The PDK used here is IHP SG13G2 with a modified .lib file: the timing, capacitance and power values were changed, while the .lef, .gds and wire RC files are unchanged. All results below are for the modified .lib, and differ from what the original PDK gives.

## src/rtl/rr_arbiter_8to3.sv

```systemverilog
// Round-robin arbiter sharing one resource among 8 requesters, presenting each
// grant as a one-hot vector plus its 8-to-3 encoded index, with a hold-time limit.
module rr_arbiter_8to3 #(
   parameter int unsigned HOLD_MAX = 16
) (
   input  logic       clk,
   input  logic       rst,
   input  logic [7:0] i_req,
   input  logic       i_release,
   output logic [7:0] o_grant,
   output logic [2:0] o_grant_idx,
   output logic       o_grant_valid,
   output logic       o_timeout
);

   localparam int unsigned N_REQ = 8;
   localparam int unsigned IDX_W = 3;
   localparam int unsigned CNT_W = 8;
   localparam logic [CNT_W-1:0] HOLD_LAST = CNT_W'(HOLD_MAX - 1);

   typedef enum logic {
      ST_IDLE  = 1'b0,
      ST_GRANT = 1'b1
   } state_t;

   state_t           r_state;
   logic [N_REQ-1:0] r_grant;
   logic [IDX_W-1:0] r_grant_idx;
   logic [IDX_W-1:0] r_last_idx;
   logic [CNT_W-1:0] r_hold_cnt;
   logic             r_grant_valid;
   logic             r_timeout;

   logic [N_REQ-1:0] w_win_oh;
   logic [IDX_W-1:0] w_win_idx;
   logic [IDX_W-1:0] w_cand;
   logic             w_found;

   // Classic OR-plane 8-to-3 encoder for a one-hot (or zero) vector.
   function automatic logic [IDX_W-1:0] enc8to3(input logic [N_REQ-1:0] oh);
      logic [IDX_W-1:0] idx;
      idx[0] = oh[1] | oh[3] | oh[5] | oh[7];
      idx[1] = oh[2] | oh[3] | oh[6] | oh[7];
      idx[2] = oh[4] | oh[5] | oh[6] | oh[7];
      return idx;
   endfunction

   // Scan from the requester after the last one served, wrapping; last served ranks lowest.
   always_comb begin
      w_win_oh = '0;
      w_found  = 1'b0;
      w_cand   = '0;
      for (int k = 1; k <= int'(N_REQ); k++) begin
         w_cand = r_last_idx + IDX_W'(k);
         if (!w_found && i_req[w_cand]) begin
            w_win_oh = N_REQ'(1) << w_cand;
            w_found  = 1'b1;
         end
      end
   end

   assign w_win_idx = enc8to3(w_win_oh);

   always_ff @(posedge clk) begin
      if (rst) begin
         r_state       <= ST_IDLE;
         r_grant       <= '0;
         r_grant_idx   <= '0;
         r_grant_valid <= 1'b0;
         r_last_idx    <= IDX_W'(N_REQ - 1);
         r_hold_cnt    <= '0;
         r_timeout     <= 1'b0;
      end else begin
         r_timeout <= 1'b0;
         case (r_state)
            ST_IDLE: begin
               if (w_found) begin
                  r_grant       <= w_win_oh;
                  r_grant_idx   <= w_win_idx;
                  r_grant_valid <= 1'b1;
                  r_hold_cnt    <= '0;
                  r_state       <= ST_GRANT;
               end
            end
            ST_GRANT: begin
               // Release or a dropped request wins over an expiring hold counter.
               if (i_release || !i_req[r_grant_idx]) begin
                  r_grant       <= '0;
                  r_grant_valid <= 1'b0;
                  r_last_idx    <= r_grant_idx;
                  r_state       <= ST_IDLE;
               end else if (r_hold_cnt == HOLD_LAST) begin
                  r_grant       <= '0;
                  r_grant_valid <= 1'b0;
                  r_last_idx    <= r_grant_idx;
                  r_timeout     <= 1'b1;
                  r_state       <= ST_IDLE;
               end else begin
                  r_hold_cnt <= r_hold_cnt + CNT_W'(1);
               end
            end
            default: r_state <= ST_IDLE;
         endcase
      end
   end

   assign o_grant       = r_grant;
   assign o_grant_idx   = r_grant_idx;
   assign o_grant_valid = r_grant_valid;
   assign o_timeout     = r_timeout;

endmodule
```

## config.mk

```make
export PLATFORM = ihp-sg13g2
export DESIGN_NAME = rr_arbiter_8to3
export DESIGN_NICKNAME = d
export VERILOG_FILES = /design/src/rtl/rr_arbiter_8to3.sv
export SDC_FILE = /design/constraint.sdc
export NUM_CORES = 1
export LEC_CHECK = 0
export ABC_CLOCK_PERIOD_IN_PS = 6000
export BUFFER_PORTS_ARGS = -buffer_cell sg13g2_buf_2
export CAP_MARGIN = 5
export CORE_MARGIN = 25
export CORE_UTILIZATION = 25
export DETAILED_ROUTE_END_ITERATION = 8
export HOLD_SLACK_MARGIN = 0.03
export LIB_FILES = /design/modified/sg13g2_stdcell_typ_1p20V_25C.lib
export PLACE_DENSITY = 0.36
export REMOVE_ABC_BUFFERS = 1
export SETUP_SLACK_MARGIN = 0.3
export SYNTH_ARGS = -nofsm -noshare
export SYNTH_HDL_FRONTEND = slang
export SYNTH_SLANG_ARGS = --single-unit
```

## constraint.sdc

```tcl
create_clock -name clk -period 6 [get_ports clk]
set_input_delay 0.3 -clock clk [delete_from_list [all_inputs] [get_ports clk]]
set_output_delay 0.3 -clock clk [all_outputs]
set_load 0.02 [all_outputs]
```

## ihp-sg13g2_excerpts/config.mk

```make
# Some lines of ihp-sg13g2/config.mk
# The design's config.mk overrides what is set with ?=.
export DONT_USE_CELLS += \
sg13g2_lgcp_1 \
sg13g2_sighold \
sg13g2_slgcp_1 \
sg13g2_dfrbp_2
export IO_PLACER_V ?= Metal2
export IO_PLACER_H ?= Metal3
export CORE_MARGIN ?= 17.5
export PLACE_DENSITY ?= 0.65
export MIN_ROUTING_LAYER    ?= Metal2
export MAX_ROUTING_LAYER    ?= Metal5
```

## ihp-sg13g2_excerpts/tech.lef

```lef
# Some lines of ihp-sg13g2/lef/sg13g2_tech.lef
LAYER Metal1
  TYPE ROUTING ;
  DIRECTION HORIZONTAL ;
  PITCH 0.42 ;
  WIDTH 0.16 ;
END Metal1
LAYER Metal2
  TYPE ROUTING ;
  DIRECTION VERTICAL ;
  PITCH 0.48 ;
  WIDTH 0.20 ;
END Metal2
LAYER Metal3
  TYPE ROUTING ;
  DIRECTION HORIZONTAL ;
  PITCH 0.42 ;
  WIDTH 0.20 ;
END Metal3
LAYER Metal4
  TYPE ROUTING ;
  DIRECTION VERTICAL ;
  PITCH 0.48 ;
  WIDTH 0.20 ;
END Metal4
LAYER Metal5
  TYPE ROUTING ;
  DIRECTION HORIZONTAL ;
  PITCH 0.42 ;
  WIDTH 0.20 ;
END Metal5
# Some lines of ihp-sg13g2/lef/sg13g2_stdcell.lef
SITE CoreSite
  CLASS CORE ;
  SIZE 0.48 BY 3.78 ;
END CoreSite
```

## ihp-sg13g2_excerpts/setRC.tcl

```tcl
# Some lines of ihp-sg13g2/setRC.tcl
# kohm/um and pF/um, for estimates until the routed wires are extracted.
set_layer_rc -layer Metal2 -resistance 2.53519E-03 -capacitance 1.69121E-04
set_layer_rc -layer Metal3 -resistance 1.54329E-03 -capacitance 1.82832E-04
set_layer_rc -layer Metal4 -resistance 6.31424E-04 -capacitance 1.66454E-04
set_layer_rc -layer Metal5 -resistance 6.84051E-04 -capacitance 8.57431E-05
set_wire_rc -signal -resistance 2.07259E-03 -capacitance 1.73072E-04
set_wire_rc -clock -resistance 2.48603E-03 -capacitance 1.44812E-04
```

## ihp-sg13g2_excerpts/modified/cells.lib

```liberty
/* modified .lib (not the original values) */
/* Excerpt of the modified library that the flow read. It holds, for a selection of cell families,
   the type with the most total area after synthesis of run 1. Some cells of the worst setup path
   after synthesis of run 1 are included. Some of that path's arcs have their delay table, with only
   the index points near the path's slews and loads. Where several tables fit an arc's edges, the
   slowest sets its delay; tables that set no delay on this path are left out. The other tables are
   samples, cut to their first index points. Other cells, attributes and tables are omitted. */
/* /design/modified/sg13g2_stdcell_typ_1p20V_25C.lib (modified) */
library (sg13g2_stdcell_typ_1p20V_25C) {
  delay_model : table_lookup;
  capacitive_load_unit (1,pf);
  leakage_power_unit : "1pW";
  time_unit : "1ns";
  voltage_unit : "1V";
  nom_voltage : 1.2;
  power_lut_template (POWER_7x7ds1) {
    variable_1 : input_transition_time;
    variable_2 : total_output_net_capacitance;
  }
  lu_table_template (TIMING_DELAY_7x7ds1) {
    variable_1 : input_net_transition;
    variable_2 : total_output_net_capacitance;
  }
  power_lut_template (passive_POWER_7x1ds1) {
    variable_1 : input_transition_time;
  }
  cell (sg13g2_a21o_2) {
    area : 14.5152;
    pin (X) {
      direction : "output";
      function : "((A1*A2)+B1)";
      timing () {
        related_pin : "B1";
        timing_sense : positive_unate;
        timing_type : combinational;
        when : "(A1 * !A2)";
        cell_rise (TIMING_DELAY_7x7ds1) {
          index_1 ("0.0186, 0.0966");
          index_2 ("0.001, 0.0468, 0.078");
          values ( \
            "0.084484, 0.192132, 0.257923", \
            "0.140383, 0.250758, 0.316439" \
          );
        }
      }
    }
    pin (A1) {
      direction : "input";
      capacitance : 0.00255088;
    }
    pin (A2) {
      direction : "input";
      capacitance : 0.00254529;
    }
    pin (B1) {
      direction : "input";
      capacitance : 0.00241871;
    }
  }
  cell (sg13g2_a221oi_1) {
    area : 14.5152;
    cell_leakage_power : 108.921;
    pin (Y) {
      direction : "output";
      function : "!((A1*A2)+(B1*B2)+C1)";
      timing () {
        related_pin : "A2";
        timing_sense : negative_unate;
        timing_type : combinational;
        when : "(A1 * !B1 * !B2 * !C1)";
        cell_fall (TIMING_DELAY_7x7ds1) {
          index_1 ("0.0186, 0.0966, 0.174");
          index_2 ("0.001, 0.0234");
          values ( \
            "0.0833559, 0.234526", \
            "0.133474, 0.290918", \
            "0.169232, 0.341373" \
          );
        }
      }
    }
    pin (A1) {
      direction : "input";
      capacitance : 0.00261056;
    }
    pin (A2) {
      direction : "input";
      capacitance : 0.00264217;
    }
    pin (B1) {
      direction : "input";
      capacitance : 0.00257359;
    }
    pin (B2) {
      direction : "input";
      capacitance : 0.00265812;
    }
    pin (C1) {
      direction : "input";
      capacitance : 0.00251319;
    }
  }
  cell (sg13g2_and3_1) {
    area : 12.7008;
    cell_leakage_power : 87.9972;
    pin (X) {
      direction : "output";
      function : "(A*B*C)";
    }
    pin (A) {
      direction : "input";
      capacitance : 0.00225679;
    }
    pin (B) {
      direction : "input";
      capacitance : 0.00223782;
    }
    pin (C) {
      direction : "input";
      capacitance : 0.00224501;
    }
  }
  cell (sg13g2_and4_1) {
    area : 14.5152;
    pin (X) {
      direction : "output";
      function : "(A*B*C*D)";
      timing () {
        related_pin : "A";
        timing_sense : positive_unate;
        timing_type : combinational;
        cell_fall (TIMING_DELAY_7x7ds1) {
          index_1 ("0.0966, 0.174");
          index_2 ("0.001, 0.0234");
          values ( \
            "0.148926, 0.236356", \
            "0.18303, 0.273288" \
          );
        }
      }
    }
    pin (A) {
      direction : "input";
      capacitance : 0.0021091;
    }
    pin (B) {
      direction : "input";
      capacitance : 0.00222125;
    }
    pin (C) {
      direction : "input";
      capacitance : 0.00221716;
    }
    pin (D) {
      direction : "input";
      capacitance : 0.00222424;
    }
  }
  cell (sg13g2_buf_1) {
    area : 7.2576;
    cell_leakage_power : 66.1902;
    pin (X) {
      direction : "output";
      function : "A";
    }
    pin (A) {
      direction : "input";
      capacitance : 0.00224076;
    }
  }
  cell (sg13g2_buf_4) {
    area : 14.5152;
    pin (X) {
      direction : "output";
      function : "A";
      timing () {
        related_pin : "A";
        timing_sense : positive_unate;
        timing_type : combinational;
        cell_rise (TIMING_DELAY_7x7ds1) {
          index_1 ("0.0186, 0.0966");
          index_2 ("0.001, 0.0936");
          values ( \
            "0.0758231, 0.156725", \
            "0.120441, 0.202609" \
          );
        }
      }
    }
    pin (A) {
      direction : "input";
      capacitance : 0.00366513;
    }
  }
  cell (sg13g2_dfrbpq_1) {
    area : 48.9888;
    cell_leakage_power : 541.147;
    pin (Q) {
      direction : "output";
      function : "IQ";
      timing () {
        related_pin : "CLK";
        timing_sense : non_unate;
        timing_type : rising_edge;
        cell_rise (TIMING_DELAY_7x7ds1) {
          index_1 ("0.0186, 0.0966");
          index_2 ("0.001, 0.0234, 0.039");
          values ( \
            "0.226652, 0.321256, 0.384064", \
            "0.28113, 0.376568, 0.439544" \
          );
        }
      }
    }
    pin (CLK) {
      direction : "input";
      capacitance : 0.00321283;
      internal_power () {
        rise_power (passive_POWER_7x1ds1) {
          index_1 ("0.0186, 0.0966, 0.174");
          values ( \
            "0.00872697, 0.0084218, 0.00844265" \
          );
        }
      }
    }
    pin (D) {
      direction : "input";
      capacitance : 0.00164676;
    }
    pin (RESET_B) {
      direction : "input";
      capacitance : 0.00590053;
    }
    ff (IQ,IQN) {
      clear : "RESET_B'";
      clocked_on : "CLK";
      next_state : "D";
    }
  }
  cell (sg13g2_inv_1) {
    area : 5.4432;
    cell_leakage_power : 62.3732;
    pin (Y) {
      direction : "output";
      function : "!(A)";
      timing () {
        related_pin : "A";
        timing_sense : negative_unate;
        timing_type : combinational;
        cell_rise (TIMING_DELAY_7x7ds1) {
          index_1 ("0.0186, 0.0966, 0.174");
          index_2 ("0.001, 0.0234");
          values ( \
            "0.0228268, 0.0942356", \
            "0.0442151, 0.141391", \
            "0.0548998, 0.178743" \
          );
        }
      }
    }
    pin (A) {
      direction : "input";
      capacitance : 0.00229396;
    }
  }
  cell (sg13g2_mux4_1) {
    area : 38.1024;
    cell_leakage_power : 265.036;
    pin (X) {
      direction : "output";
      function : "(A0*(!S0*!S1))+(A1*(S0*!S1))+(A2*(!S0*S1))+(A3*(S0*S1))";
      timing () {
        related_pin : "A0";
        timing_sense : positive_unate;
        timing_type : combinational;
        cell_rise (TIMING_DELAY_7x7ds1) {
          index_1 ("0.0186, 0.0966");
          index_2 ("0.001, 0.0234, 0.039");
          values ( \
            "0.151242, 0.238893, 0.288356", \
            "0.187491, 0.275289, 0.324772" \
          );
        }
      }
      internal_power () {
        related_pin : "S1";
        rise_power (POWER_7x7ds1) {
          index_1 ("0.0186, 0.0966");
          index_2 ("0.001, 0.0234");
          values ( \
            "0.00877503, 0.00912809", \
            "0.00912125, 0.00954888" \
          );
        }
      }
    }
    pin (A0) {
      direction : "input";
      capacitance : 0.00297717;
    }
    pin (A1) {
      direction : "input";
      capacitance : 0.00295292;
    }
    pin (A2) {
      direction : "input";
      capacitance : 0.00297572;
    }
    pin (A3) {
      direction : "input";
      capacitance : 0.00304181;
    }
    pin (S0) {
      direction : "input";
      capacitance : 0.00882619;
    }
    pin (S1) {
      direction : "input";
      capacitance : 0.00536931;
    }
  }
  cell (sg13g2_nand2_1) {
    area : 7.2576;
    cell_leakage_power : 44.6851;
    pin (Y) {
      direction : "output";
      function : "!(A*B)";
      timing () {
        related_pin : "A";
        timing_sense : negative_unate;
        timing_type : combinational;
        cell_rise (TIMING_DELAY_7x7ds1) {
          index_1 ("0.0186, 0.0966, 0.174");
          index_2 ("0.001, 0.0234");
          values ( \
            "0.0249898, 0.0955463", \
            "0.0480762, 0.142464", \
            "0.0595972, 0.179639" \
          );
        }
      }
    }
    pin (A) {
      direction : "input";
      capacitance : 0.0032611;
    }
    pin (B) {
      direction : "input";
      capacitance : 0.00336528;
    }
  }
  cell (sg13g2_nor2_1) {
    area : 7.2576;
    cell_leakage_power : 65.5096;
    pin (Y) {
      direction : "output";
      function : "!(A+B)";
      internal_power () {
        related_pin : "B";
        rise_power (POWER_7x7ds1) {
          index_1 ("0.0186, 0.0966, 0.174");
          index_2 ("0.001, 0.0234, 0.039");
          values ( \
            "0.00182498, 0.00216632, 0.00216837", \
            "0.00175682, 0.00195938, 0.0019884", \
            "0.00188272, 0.00194131, 0.00195686" \
          );
        }
      }
    }
    pin (A) {
      direction : "input";
      capacitance : 0.00249336;
    }
    pin (B) {
      direction : "input";
      capacitance : 0.00239363;
    }
  }
  cell (sg13g2_nor4_2) {
    area : 21.7728;
    pin (Y) {
      direction : "output";
      function : "!(A+B+C+D)";
      timing () {
        related_pin : "C";
        timing_sense : negative_unate;
        timing_type : combinational;
        cell_rise (TIMING_DELAY_7x7ds1) {
          index_1 ("0.0186, 0.0966");
          index_2 ("0.001, 0.0468");
          values ( \
            "0.131745, 0.527769", \
            "0.165838, 0.565386" \
          );
        }
      }
    }
    pin (A) {
      direction : "input";
      capacitance : 0.00472228;
    }
    pin (B) {
      direction : "input";
      capacitance : 0.00468807;
    }
    pin (C) {
      direction : "input";
      capacitance : 0.00465109;
    }
    pin (D) {
      direction : "input";
      capacitance : 0.00453786;
    }
  }
  cell (sg13g2_o21ai_1) {
    area : 9.072;
    cell_leakage_power : 75.984;
    pin (Y) {
      direction : "output";
      function : "!((A1+A2)*B1)";
      timing () {
        related_pin : "A1";
        timing_sense : negative_unate;
        timing_type : combinational;
        cell_rise (TIMING_DELAY_7x7ds1) {
          index_1 ("0.0186, 0.0966, 0.174");
          index_2 ("0.001, 0.0234, 0.039");
          values ( \
            "0.0955833, 0.319787, 0.473307", \
            "0.136348, 0.366126, 0.520051", \
            "0.162854, 0.405784, 0.560273" \
          );
        }
      }
    }
    pin (A1) {
      direction : "input";
      capacitance : 0.0030344;
    }
    pin (A2) {
      direction : "input";
      capacitance : 0.00300654;
    }
    pin (B1) {
      direction : "input";
      capacitance : 0.00288867;
    }
  }
  cell (sg13g2_or3_1) {
    area : 12.7008;
    cell_leakage_power : 71.9346;
    pin (X) {
      direction : "output";
      function : "(A+B+C)";
      timing () {
        related_pin : "A";
        timing_sense : positive_unate;
        timing_type : combinational;
        cell_rise (TIMING_DELAY_7x7ds1) {
          index_1 ("0.0186, 0.0966, 0.174");
          index_2 ("0.001, 0.0234, 0.039");
          values ( \
            "0.0587463, 0.120299, 0.160075", \
            "0.0959522, 0.157864, 0.197604", \
            "0.121247, 0.184153, 0.223858" \
          );
        }
      }
    }
    pin (A) {
      direction : "input";
      capacitance : 0.0020235;
    }
    pin (B) {
      direction : "input";
      capacitance : 0.00197155;
    }
    pin (C) {
      direction : "input";
      capacitance : 0.0018744;
    }
  }
  cell (sg13g2_tiehi) {
    area : 7.2576;
    cell_leakage_power : 49.3562;
    pin (L_HI) {
      direction : "output";
      function : "1";
    }
  }
  cell (sg13g2_xor2_1) {
    area : 14.5152;
    cell_leakage_power : 197.754;
    pin (X) {
      direction : "output";
      function : "(A^B)";
      timing () {
        related_pin : "A";
        timing_sense : non_unate;
        timing_type : combinational;
        cell_rise (TIMING_DELAY_7x7ds1) {
          index_1 ("0.0186, 0.0966");
          index_2 ("0.001, 0.0234, 0.039");
          values ( \
            "0.0487427, 0.158254, 0.233257", \
            "0.0724919, 0.185727, 0.260974" \
          );
        }
      }
    }
    pin (A) {
      direction : "input";
      capacitance : 0.00626234;
    }
    pin (B) {
      direction : "input";
      capacitance : 0.00559781;
    }
  }
}
```

(results with the modified .lib)
# --- After elaboration in Yosys (flattened, before gate mapping) ---
# Index checks and enable logic that the tools add are counted.
word_totals:
  ff_bits: 25
  latch_bits: 0
  ram_bits: 0
  mem_bits_ro: 0
  inputBits: 11
  out_inout_bits: 13
  word_cells: 122
  mem_count: 0
op_classes:
  n_addsub: 8
  n_mul: 0
  n_div: 0
  n_lt_le_gt_ge: 9
  n_eq_ne: 5
  shift: 8
  mux: 53
  bitwise_logic: 10
  reduce_logical: 22
ops:
  columns: ["cell", "count"]
  rows:
  - ["$mux W8", 14]
  - ["$shl A1 B3 Y8 const A", 8]
  - ["$lt A3 B4 Y1 const B", 9]
  - ["$pmux W8 S2", 2]
  - ["$bmux W1 S3", 9]
  - ["$mux W1", 24]
  - ["$add A3 B3 Y3 const B", 4]
  - ["$or A1 B1 Y1", 9]
  - ["$add A8 B1 Y8 const B", 1]
  - ["$eq A8 B4 Y1 const B", 1]
  - ["$logic_not A1 Y1", 8]
  - ["$logic_and A1 B1 Y1", 7]
  - ["$add A3 B2 Y3 const B", 2]
  - ["$mux W3", 2]
  - ["$ne A2 B2 Y1 const B", 3]
  - ["$reduce_and A2 Y1", 3]
  - ["$pmux W1 S2", 2]
  - ["$add A3 B1 Y3 const B", 1]
  - ["$ne A3 B1 Y1 const B", 1]
  - ["$reduce_and A3 Y1", 1]
  - ["$reduce_or A3 Y1", 1]
  - ["$reduce_bool A2 Y1", 1]
  - ["$logic_or A1 B1 Y1", 1]
  - ["$not A1 Y1", 1]

# --- Depth between registers and ports, before layout ---
# Gate-level depths: netlist of run 1.
depth:
  word_depth: 28
  ltp_mapped: 12

# --- Worst setup path before layout of run 1 ---
# OpenSTA, ideal clock, no wires.
synth_path:
  path_kind: "reg-to-reg"
  start: "register r_last_idx[1]"
  end: "register r_grant_idx[0], in the netlist o_grant_idx[0]"
  setup_ps: 224
  arrival_ps: 2347
  required_ps: 5776
  setup_slack_ps: 3429
  path_stages_with_launch: 12
  path_buffers: 2
  period_less_slack_ps: 2571
  cell_sequence: "dfrbpq_1 -> buf_16 -> and2_1 -> buf_4 -> a22oi_1 -> and4_2 -> nor4_2 -> and3_1 -> a21o_2 -> a221oi_1 -> and4_1 -> a221oi_1"
synth_via:
  elab_chain_cells: 28
synth_rtl:
  columns: ["item", "line", "source"]
  rows:
  - ["from (decl)", "29", "logic [IDX_W-1:0] r_last_idx;"]
  - ["from (signal assigned)", "70", "r_last_idx <= IDX_W'(N_REQ - 1);"]
  - ["from (signal assigned)", "90", "r_last_idx <= r_grant_idx;"]
  - ["from (signal assigned)", "95", "r_last_idx <= r_grant_idx;"]
  - ["$add A3 B1 Y3", "54", "w_cand = r_last_idx + IDX_W'(k);"]
  - ["$bmux W1 S3", "55", "if (!w_found && i_req[w_cand]) begin"]
  - ["$mux W1 (implied by the code)", "55", null]
  - ["$mux W1", "55", null]
  - ["$logic_not A1 Y1", "55", null]
  - ["$logic_and A1 B1 Y1", "55", null]
  - ["$mux W1", "55", null]
  - ["$logic_not A1 Y1", "55", null]
  - ["[... 10 more ...]", null, null]
  - ["$mux W1", "55", null]
  - ["$logic_not A1 Y1", "55", null]
  - ["$logic_and A1 B1 Y1", "55", null]
  - ["$mux W1", "55", null]
  - ["$logic_not A1 Y1", "55", null]
  - ["$logic_and A1 B1 Y1", "55", null]
  - ["$mux W8", "55", null]
  - ["$or A1 B1 Y1 (3 in series)", "42", "idx[0] = oh[1] | oh[3] | oh[5] | oh[7];"]
  - ["to (signal assigned)", "79", "r_grant_idx <= w_win_idx;"]
  - ["to (decl)", "28", "logic [IDX_W-1:0] r_grant_idx;"]
# Parallel ways exist; a longest one is shown, timed or not. The select of a mux whose other input is x is not followed.
# A chain may end at the register's enable or synchronous reset.

# --- Final worst setup path of run 1 ---
layout_path:
  start: "register r_last_idx[1]"
  end: "register r_grant_idx[1], in the netlist o_grant_idx[1]"
layout_via:
  elab_chain_cells: 28
layout_rtl:
  columns: ["item", "line", "source"]
  rows:
  - ["$add A3 B1 Y3", "54", null]
  - ["$bmux W1 S3", "55", null]
  - ["$mux W1 (implied by the code)", "55", null]
  - ["$mux W1", "55", null]
  - ["$logic_not A1 Y1", "55", null]
  - ["$logic_and A1 B1 Y1", "55", null]
  - ["$mux W1", "55", null]
  - ["$logic_not A1 Y1", "55", null]
  - ["[... 10 more ...]", null, null]
  - ["$mux W1", "55", null]
  - ["$logic_not A1 Y1", "55", null]
  - ["$logic_and A1 B1 Y1", "55", null]
  - ["$mux W1", "55", null]
  - ["$logic_not A1 Y1", "55", null]
  - ["$logic_and A1 B1 Y1", "55", null]
  - ["$mux W8", "55", null]
  - ["$or A1 B1 Y1 (3 in series)", "43", "idx[1] = oh[2] | oh[3] | oh[6] | oh[7];"]
# Parallel ways exist; a longest one is shown, timed or not. The select of a mux whose other input is x is not followed.

# --- Cells and area after synthesis of run 1, for the excerpt's cell types ---
synth_cells_by_type:
  columns: ["cell", "count", "area_um2"]
  rows:
  - ["dfrbpq_1", 25, 1224.7]
  - ["mux4_1", 8, 304.8]
  - ["nor2_1", 38, 275.8]
  - ["nand2_1", 31, 225.0]
  - ["a221oi_1", 15, 217.7]
  - ["o21ai_1", 15, 136.1]
  - ["and3_1", 8, 101.6]
  - ["buf_1", 14, 101.6]
  - ["buf_4", 5, 72.6]
  - ["inv_1", 12, 65.3]
  - ["and4_1", 4, 58.1]
  - ["or3_1", 3, 38.1]
  - ["nor4_2", 1, 21.8]
  - ["a21o_2", 1, 14.5]
  - ["xor2_1", 1, 14.5]
  - ["tiehi", 1, 7.3]
  - ["other types (22)", 166, 1817.3]
  - ["total", 348, 4696.7]

# --- Slew, load and delay along the worst setup path after synthesis of run 1 ---
# OpenSTA, ideal clock, no wires.
synth_path_start:
  path_kind: "reg-to-reg"
  launch_clock_arrival_ns: 0.0000
synth_path_arcs:
  columns: ["cell", "pins", "edge_in_out", "input_slew_ns", "fanout", "load_cap_pF", "arc_delay_ns"]
  rows:
  - ["dfrbpq_1", "CLK to Q", "rise to rise", 0.0000, 4, 0.0300, 0.3344]
  - ["buf_16", "A to X", "rise to rise", 0.1876, 10, 0.0338, 0.1369]
  - ["and2_1", "A to X", "rise to rise", 0.0326, 1, 0.0038, 0.1211]
  - ["buf_4", "A to X", "rise to rise", 0.0451, 7, 0.0213, 0.1088]
  - ["a22oi_1", "A1 to Y", "rise to fall", 0.0421, 2, 0.0054, 0.1109]
  - ["and4_2", "D to X", "fall to fall", 0.0971, 4, 0.0120, 0.2200]
  - ["nor4_2", "C to Y", "fall to rise", 0.0568, 10, 0.0285, 0.3871]
  - ["and3_1", "B to X", "rise to rise", 0.4276, 1, 0.0025, 0.3108]
  - ["a21o_2", "B1 to X", "rise to rise", 0.0603, 3, 0.0089, 0.1331]
  - ["a221oi_1", "A2 to Y", "rise to fall", 0.0570, 2, 0.0050, 0.1353]
  - ["and4_1", "A to X", "fall to fall", 0.1291, 2, 0.0052, 0.1797]
  - ["a221oi_1", "B1 to Y", "fall to rise", 0.0495, 1, 0.0016, 0.1687]
synth_path_end:
  arrival_ns: 2.3470
  required_ns: 5.7756
  setup_slack_ns: 3.4287

(results with the modified .lib)
==> key figures, run 1 <==
Status
  • Outcome: finished, final reports clean

Clock tree
  • Reg clk slew, reported paths: around 0.060 ns
  • CTS Buf Count: 5
  • Post-cts resize count: 0
  • H-tree levels: 2
  • CTS Hold Bufs: 0
  • Post-CTS setup buffers: 0
  • CTS max path bufs: 2
  • TritonCTS clock tree: done
  • Sink Count: 25
  • Worst skew pair latency: 0.21 ns
  • Root Buffer: buf_4

Cells and area
  • Area delta synth->final: 8.92%
  • Ratio of cells with drive above 1 in the final layout: 0.100
  • Most frequent cells in the layout: 38 x nor2_1, 32 x buf_1, 31 x nand2_1, 25 x dfrbpq_1, 25 x tiehi
  • Final nets: about 420
  • Fin cells: 408
  • Fill count: 1283
  • Diodes inserted: 0
  • Commonest non-fill, non-tap cell in the layout: nor2_1

Timing
  • Maximum clock frequency: 267 MHz
  • Worst Hold Slack: 0.307 ns
  • Setup WS post-layout: 2.25 ns
  • Max-fanout violation count: 0
  • Post-layout min period: 3.75 ns
  • Final Max Slew Viols: 0
  • Worst rel slew slack: 0.763
  • Finish-stage setup viols: 0
  • Final Skew: 0.00495 ns
  • Part of the cycle the worst path needs: 0.625
  • RSZ-0062 raised after global routing: no
  • Transition time of the tightest slew-check pin: 0.594 ns
  • Final hold violation count: 0
  • Setup TNS: 0 ns

Global routing
  • Largest net degree at the start of global routing: 9
  • GRT Total Usage: 0.0506
  • First-pass GRT wire length: 19900 um
  • Initial antenna violation count: 0
  • Vias in the first global route: 2820
  • GRT overflow: 0

Die
  • Row Count: 35
  • Chip Height: approximately 190 um
  • Initial core utilization: 0.260
  • Io pins: 24
  • Num tapcells: 0
  • Chip Width: 187 um
  • Area of the die: 35000 um^2
  • Core Footprint: 18000 um^2

Hold path
  • Start point of the worst hold path: rst
  • Min-delay worst type: in2reg
  • Worst Hold Path Cells: 2
  • WHS Endpoint: o_timeout$_SDFF_PP0_

Power
  • Int Pwr: 340 uW
  • Reg power frac: 0.372
  • Combinational share of power: 0.456
  • PwrDens: 107 nW/um^2
  • NetSw: just over 200 uW
  • Switching portion of total power: 0.376
  • Max VDD drop: between 0.7 and 0.8 mV
  • Clock Power Share: 0.172
  • Leakage power: between 0.6 and 0.7 uW

Setup path
  • Critical Path Source Type: register
  • Worst r2r path cells: 12
  • CP Data Required Time: roughly 6 ns
  • Worst r2r src: r_last_idx[1]$_SDFFE_PP1P_
  • Crit end category: register
  • Reg2reg setup slack: approximately 2.2 ns
  • R2r endpoint: o_grant_idx[1]$_SDFFE_PP0P_
  • Worst Path Class, Setup: reg2reg
  • Worst-path maximum fanout: 7
  • Worst EP arrival: 3.73 ns

Placed design
  • Placed Cells: 400
  • Place WS: 2.38 ns
  • Port Buffers: 23
  • Routability cong.: approximately 0.47
  • HPWL after DPL: 10300 um

Detailed routing
  • Initial DRT Pass Iterations: 5
  • Initial DRC Count: 186
  • Number of remaining DRC errors: 0
  • Final ANT Viol Nets: 0
  • Drt wl/cell: 31.5 um
  • Vias per cell: about 6.7
  • Total wire length: 12800 um
  • Vias after detailed routing: approximately 2.8k

Logic synthesis
  • Synth Area per Inst: around 13 um^2
  • Multiplexer area fraction after synthesis: 0.116
  • Yosys reg bits: 25
  • Post-synthesis simple-gate area fraction: 0.344
  • Post-synthesis xor/xnor area fraction: 0.00309
  • Cell count after synthesis: 348
  • Synth warn: 1
  • Post-synth top flop: dfrbpq_1
  • Compound-Gate Fraction of Synth Area: 0.193
  • Main combinational cell family by area after synthesis: simple AND/OR/NAND/NOR gates
  • Seq/Total Area, Yosys: 0.261
  • Cell area after synthesis: 4700 um^2
  • Netlist cell types: 38

Flow run
  • Max-Cap Viols: 0
-- power by group through the flow --
stage | Combinational (uW) | Sequential [uW] | Clock, uW
after floorplan | 152 | 220 | 0
after global placement | 255 | 207 | 0
after detailed placement | 248 | 207 | 0
after CTS | 249 | 203 | 98.7
after global routing | 276 | 205 | 105
final | 249 | 203 | 93.8
-- cell type report --
cell class	instances	area [um^2]	area share
Sequential cell	25	1220	0.239
Inverter	13	72.6	0.0142
Clock buffer	8	116	0.0227
Tie cell	25	181	0.0355
Multi-Input combinational cell	282	3080	0.602
Timing Repair Buffer	55	441	0.0862
-- synthesized netlist by cell type, types with 5 or more instances --
cell type   n  share of area
mux2_1     11          0.042
inv_1      12          0.014
a221oi_1   15          0.046
nand2_1    31          0.048
nand2b_1    8          0.015
a22oi_1    20          0.046
buf_2       5         0.0097
a21oi_1    21          0.041
nand3_1    19          0.037
nor2b_1    18          0.035
and3_1      8          0.022
buf_4       5          0.015
and2_1     11          0.021
nor3_1     15          0.029
buf_1      14          0.022
a21o_1      9          0.024
o21ai_1    15          0.029
nor2_1     38          0.059
dfrbpq_1   25           0.26
nand4_1     9          0.021
mux4_1      8          0.065
-- worst max-delay path by stage --
stage,slack [ns],end,cells after the start,startpoint
after global routing,1.97,o_grant[0]$_SDFFE_PP0P_,12,r_last_idx[1]$_SDFFE_PP1P_
after detailed placement,2.38,o_grant_idx[1]$_SDFFE_PP0P_,12,r_last_idx[1]$_SDFFE_PP1P_
after floorplan,2.87,o_grant_idx[0]$_SDFFE_PP0P_,9,r_last_idx[2]$_SDFFE_PP1P_
after global placement,2.14,o_grant_idx[1]$_SDFFE_PP0P_,12,r_last_idx[1]$_SDFFE_PP1P_
final,2.25,o_grant_idx[1]$_SDFFE_PP0P_,12,r_last_idx[1]$_SDFFE_PP1P_
after CTS,2.33,o_grant_idx[1]$_SDFFE_PP0P_,12,r_last_idx[1]$_SDFFE_PP1P_
-- cell families after synthesis --
| group | Yosys count |
|---|---|
| flip-flops | 25 |
| multiplexers | 21 |
| AO/OA/AOI/OAI | 82 |
| buffers and inverters | 40 |
| AND/OR/NAND/NOR | 178 |
| other | 1 |
| XOR/XNOR | 1 |
-- registers in the layout, indices dropped and copies added, names as in the netlist --
| signal | flops |
|---|---|
| o_grant | 8 |
| o_timeout | 1 |
| r_hold_cnt | 8 |
| r_last_idx | 3 |
| r_state | 1 |
| o_grant_valid | 1 |
| o_grant_idx | 3 |
-- worst max-delay path, stage by stage, from the launching register on --
cell      delay [ns]
dfrbpq_1        0.33
buf_1           0.22
buf_1           0.22
buf_1           0.22
mux2_1          0.27
mux4_1          0.32
a221oi_1        0.46
nand2_1         0.17
nor4_1          0.43
a22oi_1         0.29
a22oi_1         0.26
nor2_1          0.10
a221oi_1        0.24
-- through the flow --
stage	utilization	cell area [um^2]	power [uW]
global placement	0.277	5000	463
CTS	0.284	5120	551
floorplan	-	4560	372
detailed placement	0.277	5000	454
global route	0.284	5120	586
finish	0.284	5120	546
-- layer usage --
| layer | GRT usage | up-vias | wire, um |
|---|---|---|---|
| Metal4 | 0 | 0 | 427 |
| Metal3 | 0.0797 | 61 | 5610 |
| Metal1 | - | 1390 | - |
| Metal5 | 0 | - | 0 |
| Metal2 | 0.128 | 1299 | 6810 |
Power figures use the tool's default switching activity.
==> run 2: changes to the inputs <==
- ABC_CLOCK_PERIOD_IN_PS: 6000 -> 3350
- PLACE_DENSITY: 0.36 -> 0.38
- clock period: 6 -> 3.35 ns (I/O delays scaled with it)
(results with the modified .lib)
==> key figures, run 2 (same netlist as run 1, synthesis figures left out) <==
Clock tree
  • CTS Hold Bufs: 0 (unchanged)
  • CTS max path bufs: 2 (unchanged)
  • H-tree levels: 2 (unchanged)
  • Reg clk slew, reported paths: 0.06 ns (about the same)
  • TritonCTS clock tree: done (unchanged)
  • Sink Count: 25 (unchanged)
  • Root Buffer: buf_4 (unchanged)
  • Worst skew pair latency: 0.21 ns (about the same)
  • CTS Buf Count: 5 (unchanged)

Die
  • Row Count: 35 (unchanged)
  • Area of the die: 35000 um^2 (unchanged)
  • Initial core utilization: 0.260 (unchanged)
  • Chip Height: 187 um (unchanged)
  • Io pins: 24 (unchanged)
  • Num tapcells: 0 (unchanged)
  • Core Footprint: 18000 um^2 (unchanged)
  • Chip Width: 187 um (unchanged)

Cells and area
  • Diodes inserted: 0 (unchanged)
  • Area delta synth->final: 15.2% (was 8.92%)
  • Fin util: 0.300 (was 0.284)
  • Fin cells: 441 (was 408)
  • Ratio of cells with drive above 1 in the final layout: 0.125 (was 0.100)
  • Area of the multi-input gates: 3120 um^2 (was 3080 um^2)
  • Commonest non-fill, non-tap cell in the layout: buf_1 (was nor2_1)
  • Fill count: 1279 (was 1283)
  • Most frequent cells in the layout: 58 x buf_1, 37 x nor2_1, 31 x nand2_1, 29 x buf_2, 25 x tiehi (was 38 x nor2_1, 32 x buf_1, 31 x nand2_1, 25 x dfrbpq_1, 25 x tiehi)
  • Final nets: 451 (was 418)
  • Footprint of the flip-flops and latches: 1230 um^2 (was 1220 um^2)

Timing
  • Max-fanout violation count: 0 (unchanged)
  • Setup TNS: 0 ns (unchanged)
  • Final hold violation count: 0 (unchanged)
  • Maximum clock frequency: 352 MHz (was 267 MHz)
  • Post-layout min period: 2.84 ns (was 3.75 ns)
  • Transition time of the tightest slew-check pin: 0.541 ns (was 0.594 ns)
  • Final Max Slew Viols: 0 (unchanged)
  • RSZ-0062 raised after global routing: no (unchanged)
  • Finish-stage setup viols: 0 (unchanged)
  • Setup WS post-layout: 0.509 ns (was 2.25 ns)
  • Worst rel slew slack: 0.784 (was 0.763)
  • Part of the cycle the worst path needs: 0.848 (was 0.625)
  • Final Skew: 0.00234 ns (was 0.00495 ns)

Global routing
  • GRT Total Usage: 0.0509 (was 0.0506)
  • GRT overflow: 0 (unchanged)
  • Vias in the first global route: 2933 (was 2820)
  • First-pass GRT wire length: 20100 um (was 19900 um)
  • Initial antenna violation count: 0 (unchanged)
  • Largest net degree at the start of global routing: 9 (unchanged)

Power
  • Max VDD drop: 1.49 mV (was 0.730 mV)
  • Leakage power: 0.668 uW (was 0.685 uW)
  • PwrDens: 189 nW/um^2 (was 107 nW/um^2)

Detailed routing
  • Initial DRT Pass Iterations: 4 (was 5)
  • Initial DRC Count: 185 (was 186)
  • Number of remaining DRC errors: 0 (unchanged)
  • Drt wl/cell: 29.4 um (was 31.5 um)
  • Vias after detailed routing: 2891 (was 2750)
  • Vias per cell: 6.56 (was 6.74)
  • Total wire length: 13000 um (was 12800 um)
  • Final ANT Viol Nets: 0 (unchanged)
  • Max layer used: Metal4 (unchanged)
  • Metal3 Wirelength: 5850 um (was 5610 um)
  • Wl on Metal2: 6470 um (was 6810 um)
  • Metal4 wire length: 639 um (was 427 um)

Status
  • Outcome: finished, final reports clean (unchanged)

Flow run
  • Max-Cap Viols: 0 (unchanged)

Setup path
  • Critical Path Source Type: register (unchanged)
  • CP Data Required Time: 3.36 ns (was 5.98 ns)
  • Worst Path Class, Setup: reg2reg (unchanged)
  • Worst EP arrival: 2.85 ns (was 3.73 ns)
  • Worst-path maximum fanout: 7 (unchanged)
  • Crit end category: register (unchanged)

Hold path
  • Min-delay worst type: in2reg (unchanged)

Placed design
  • Placed Cells: 416 (was 400)
  • Port Buffers: 23 (unchanged)
  • Routability cong.: 0.483 (was 0.471)
  • Place WS: 0.144 ns (was 2.38 ns)
  • HPWL after DPL: 10500 um (was 10300 um)
-- run 2: per-layer routing --
metal   track usage  vias up
Metal1            -     1460
Metal2        0.124     1336
Metal3       0.0831       95
Metal4     0.000519        0
Metal5            0        -
-- run 2: metrics by stage --
step           hold WS [ns]  total power, uW  cell area [um^2]
5_1_grt               0.131             1100              5410
2_1_floorplan         0.247              666              4560
3_5_place_dp          0.377              832              5120
6_report              0.138             1020              5410
3_3_place_gp          0.379              844              5120
4_1_cts               0.134             1010              5270
-- run 2: worst max-delay path, stage by stage, from the launching register on --
cell,delay [ns]
dfrbpq_1,0.36
buf_1,0.22
and2_2,0.28
a22oi_1,0.12
o21ai_1,0.22
buf_1,0.22
nor3_1,0.13
a22oi_1,0.27
nand2_1,0.11
a221oi_1,0.34
nor2b_1,0.25
a221oi_1,0.13
-- run 2: final cells by class --
cell class,instances,share of cell area
Clock buffer,8,0.0215
Multi-Input combinational cell,282,0.576
Inverter,13,0.0134
Sequential cell,25,0.227
Tie cell,25,0.0335
Timing Repair Buffer,88,0.129
-- run 2: worst paths after layout --
kind,slack (ns),depth (start not counted),to,from
worst max-delay path,0.51,11,o_grant_idx[0]$_SDFFE_PP0P_,r_last_idx[2]$_SDFFE_PP1P_
worst min register to register,0.45,2,o_grant_valid$_SDFFE_PP0P_,o_grant_valid$_SDFFE_PP0P_
worst max register to register,0.51,11,o_grant_idx[0]$_SDFFE_PP0P_,r_last_idx[2]$_SDFFE_PP1P_
worst min-delay path,0.14,2,r_hold_cnt[7]$_SDFFE_PP0P_,rst
-- run 2: report_power, final --
part	internal (uW)	switching, uW	total, uW
registers	345	21.3	366
clock network	88.3	77.2	166
logic	205	284	489
-- run 2: timing repair --
| action | in CTS | in global routing |
|---|---|---|
| pin swaps | 1 | 9 |
| setup buffers | 3 | 14 |
| endpoints found under the setup margin | 9 | 16 |
| cloned | 0 | 0 |
| resized for setup | 2 | 10 |
==> run 3: changes to the inputs <==
- ABC_AREA: not set -> 1
- ABC_CLOCK_PERIOD_IN_PS: 3350 -> 2700
- PLACE_DENSITY: 0.38 -> 0.36
- clock period: 3.35 -> 2.7 ns (I/O delays scaled with it)
(results with the modified .lib)
==> key figures, run 3 <==
Status
  • Outcome: finished, final reports clean (unchanged)

Setup path
  • Critical Path Source Type: register (unchanged)
  • Crit end category: register (unchanged)
  • Largest stage delay on the critical path: 0.34 ns (was 0.36 ns)
  • Cell family with most CP delay: simple AND/OR/NAND/NOR gates (was compound AO/OA/AOI/OAI gates)
  • CP Data Required Time: 2.76 ns (was 3.36 ns)
  • Worst Path Class, Setup: reg2reg (unchanged)
  • CP dominant cell by count: nand2_2
  • Critical path's slowest cell: dfrbpq_2 (was dfrbpq_1)
  • Worst-path maximum fanout: 8 (was 7)
  • Reg2reg setup slack: 0.40 ns (was 0.51 ns)
  • Worst r2r path cells: 19 (was 11)
  • Worst EP arrival: 2.36 ns (was 2.85 ns)
  • Number of buffers and inverters on the critical path: 4 (was 2)
  • Stages on worst setup path: 19 (was 11)
  • Critical path, cell by cell: inv_4 > buf_1 > nand2_2 > nand3_1 > nand2_2 > nand2_2 > nand2_2 > nand2_2 > nor2_2 > nand3_1 > nor2_2 > nand3b_1 > nand2_2 > nand2_2 > buf_1 > nand2_2 > nand2b_1 > nand3_1 > inv_1 (was buf_1 > and2_2 > a22oi_1 > o21ai_1 > buf_1 > nor3_1 > a22oi_1 > nand2_1 > a221oi_1 > nor2b_1 > a221oi_1)

Clock tree
  • TritonCTS clock tree: done (unchanged)
  • Reg clk slew, reported paths: 0.06 ns (about the same)
  • Sink Count: 25 (unchanged)
  • Worst skew pair latency: 0.21 ns (about the same)
  • CTS Buf Count: 5 (unchanged)
  • Root Buffer: buf_4 (unchanged)
  • H-tree levels: 2 (unchanged)
  • CTS max path bufs: 2 (unchanged)
  • CTS Hold Bufs: 0 (unchanged)

Placed design
  • Port Buffers: 23 (unchanged)
  • HPWL after DPL: 8900 um (was 10500 um)
  • Placed Cells: 486 (was 416)
  • Routability cong.: 0.453 (was 0.483)
  • Place WS: 0.145 ns (was 0.144 ns)

Cells and area
  • Diodes inserted: 0 (unchanged)
  • Most frequent cells in the layout: 110 x nand2_1, 69 x nand3_1, 58 x inv_1, 47 x buf_1, 38 x nand2_2 (was 58 x buf_1, 37 x nor2_1, 31 x nand2_1, 29 x buf_2, 25 x tiehi)
  • Ratio of cells with drive above 1 in the final layout: 0.237 (was 0.125)
  • Final nets: 545 (was 451)
  • Footprint of the flip-flops and latches: 1230 um^2 (about the same)
  • Area delta synth->final: 28.1% (was 15.2%)
  • Fill count: 1257 (was 1279)
  • Commonest non-fill, non-tap cell in the layout: nand2_1 (was buf_1)
  • Fin cells: 535 (was 441)
  • Area of the multi-input gates: 2800 um^2 (was 3120 um^2)

Hold path
  • Worst Hold Path Cells: 2 (unchanged)
  • Min-delay worst type: in2reg (unchanged)

Timing
  • Final Skew: 0.00248 ns (was 0.00234 ns)
  • Finish-stage setup viols: 0 (unchanged)
  • Setup WS post-layout: 0.404 ns (was 0.509 ns)
  • Final Max Slew Viols: 0 (unchanged)
  • RSZ-0062 raised after global routing: yes (was no)
  • Post-layout min period: 2.30 ns (was 2.84 ns)
  • Worst rel slew slack: 0.793 (was 0.784)
  • Final hold violation count: 0 (unchanged)
  • Maximum clock frequency: 436 MHz (was 352 MHz)
  • Worst Hold Slack: 0.103 ns (was 0.138 ns)
  • Max-fanout violation count: 0 (unchanged)
  • Setup TNS: 0 ns (unchanged)
  • Part of the cycle the worst path needs: 0.850 (was 0.848)
  • Transition time of the tightest slew-check pin: 0.520 ns (was 0.541 ns)

Power
  • PwrDens: 331 nW/um^2 (was 189 nW/um^2)
  • Clock Power Share: 0.110 (was 0.163)
  • Int Pwr: 993 uW (was 638 uW)
  • Combinational share of power: 0.616 (was 0.479)
  • Reg power frac: 0.274 (was 0.359)
  • Max VDD drop: 10.4 mV (was 1.49 mV)
  • Leakage power: 0.589 uW (was 0.668 uW)
  • Switching portion of total power: 0.460 (was 0.375)
  • Power, Total: 1840 uW (was 1020 uW)
  • NetSw: 847 uW (was 383 uW)

Detailed routing
  • Vias after detailed routing: 2748 (was 2891)
  • Number of remaining DRC errors: 0 (unchanged)
  • Vias per cell: 5.14 (was 6.56)
  • Total wire length: 11000 um (was 13000 um)
  • Initial DRT Pass Iterations: 4 (unchanged)
  • Drt wl/cell: 20.5 um (was 29.4 um)
  • Final ANT Viol Nets: 0 (unchanged)
  • Initial DRC Count: 117 (was 185)

Logic synthesis
  • Seq/Total Area, Yosys: 0.282 (was 0.261)
  • Top post-synthesis cells by count: 140 x nand2_1, 69 x nand3_1, 68 x inv_1 (was 38 x nor2_1, 31 x nand2_1, 25 x dfrbpq_1)
  • Cell count after synthesis: 420 (was 348)
  • Yosys reg bits: 25 (unchanged)
  • Yosys top cell area share: 0.282 (was 0.261)
  • Main area contributors after synthesis: dfrbpq_1 28%, nand2_1 23%, nand3_1 14%, inv_1 8.5%, nor2_1 6.5% (was dfrbpq_1 26%, mux4_1 6.5%, nor2_1 5.9%, nand2_1 4.8%, a221oi_1 4.6%)
  • Cell area after synthesis: 4350 um^2 (was 4700 um^2)
  • Area leader, netlist: dfrbpq_1 (unchanged)
  • Post-synth top flop: dfrbpq_1 (unchanged)
  • Synth warn: 1 (unchanged)
  • Synth Area per Inst: 10.3 um^2 (was 13.5 um^2)
  • Most common cell in the synthesized netlist: nand2_1 (was nor2_1)
  • Netlist cell types: 24 (was 38)

Die
  • Chip Height: 182 um (was 187 um)
  • Core Footprint: 16800 um^2 (was 18000 um^2)
  • Initial core utilization: 0.258 (was 0.260)
  • Row Count: 34 (was 35)
  • Num tapcells: 0 (unchanged)
  • Io pins: 24 (unchanged)
  • Chip Width: 182 um (was 187 um)
  • Area of the die: 33100 um^2 (was 35000 um^2)

Global routing
  • GRT Total Usage: 0.0451 (was 0.0509)
  • Largest net degree at the start of global routing: 9 (unchanged)
  • Vias in the first global route: 2734 (was 2933)
  • GRT overflow: 0 (unchanged)
  • First-pass GRT wire length: 17500 um (was 20100 um)
  • Initial antenna violation count: 0 (unchanged)

Flow run
  • Max-Cap Viols: 0 (unchanged)
## run 3: cell families (layout without fill, tap and decap cells)
family / after synthesis / count (layout) / share of synthesized area
and+or+nand+nor: 295 / 295 / 0.553
buffers and inverters: 78 / 169 / 0.113
DFF: 25 / 25 / 0.282
AOI/OAI and AO/OA: 16 / 16 / 0.0342
xor gates and xnor gates: 5 / 5 / 0.0167
other: 1 / 25 / 0.00167
## run 3: worst register-to-register path: stages, from the launching register on
cell	delay, ns
dfrbpq_2	0.34
inv_4	0.07
buf_1	0.09
nand2_2	0.04
nand3_1	0.16
nand2_2	0.08
nand2_2	0.06
nand2_2	0.07
nand2_2	0.07
nor2_2	0.13
nand3_1	0.12
nor2_2	0.15
nand3b_1	0.15
nand2_2	0.10
nand2_2	0.18
buf_1	0.13
nand2_2	0.05
nand2b_1	0.07
nand3_1	0.04
inv_1	0.04
## run 3: metal layers
layer | track usage | wire, um | vias up
Metal1 | - | - | 1529
Metal2 | 0.117 | 6300 | 1176
Metal3 | 0.0686 | 4480 | 43
Metal4 | 0 | 191 | 0
Metal5 | 0 | 0 | -
## run 3: cell type report
class | instances | area share
sequential | 25 | 0.221
inverter | 72 | 0.0776
clock buffer | 8 | 0.0209
timing repair buffer | 89 | 0.145
tie | 25 | 0.0326
multi-input combinational | 316 | 0.503
## run 3: final timing paths
kind / start / to
max: r_last_idx[0]$_SDFFE_PP1P_ / r_hold_cnt[4]$_SDFFE_PP0P_
min: rst / o_timeout$_SDFF_PP0_
max reg2reg: r_last_idx[0]$_SDFFE_PP1P_ / r_hold_cnt[4]$_SDFFE_PP0P_
min reg2reg: r_hold_cnt[7]$_SDFFE_PP0P_ / r_hold_cnt[7]$_SDFFE_PP0P_
## run 3: metrics by stage
step,area (um^2),util
after global placement,4830,0.287
final,5570,0.331
after floorplan,4440,-
after CTS,5020,0.298
after global routing,5570,0.331
after detailed placement,4830,0.287
## run 3: repair_timing
item                       4_1_cts  5_1_grt
resized for setup                6       74
setup buffers                    8       33
pin swaps                        5       25
hold endpoints to repair         0        0
setup endpoints to repair       18       21
## run 3: power by group through the flow
stage | clock (uW) | sequential [uW] | combinational (uW)
after CTS | 213 | 505 | 918
after global placement | 0 | 511 | 913
final | 203 | 505 | 1130
after detailed placement | 0 | 511 | 897
after global routing | 229 | 515 | 1280
after floorplan | 0 | 537 | 553
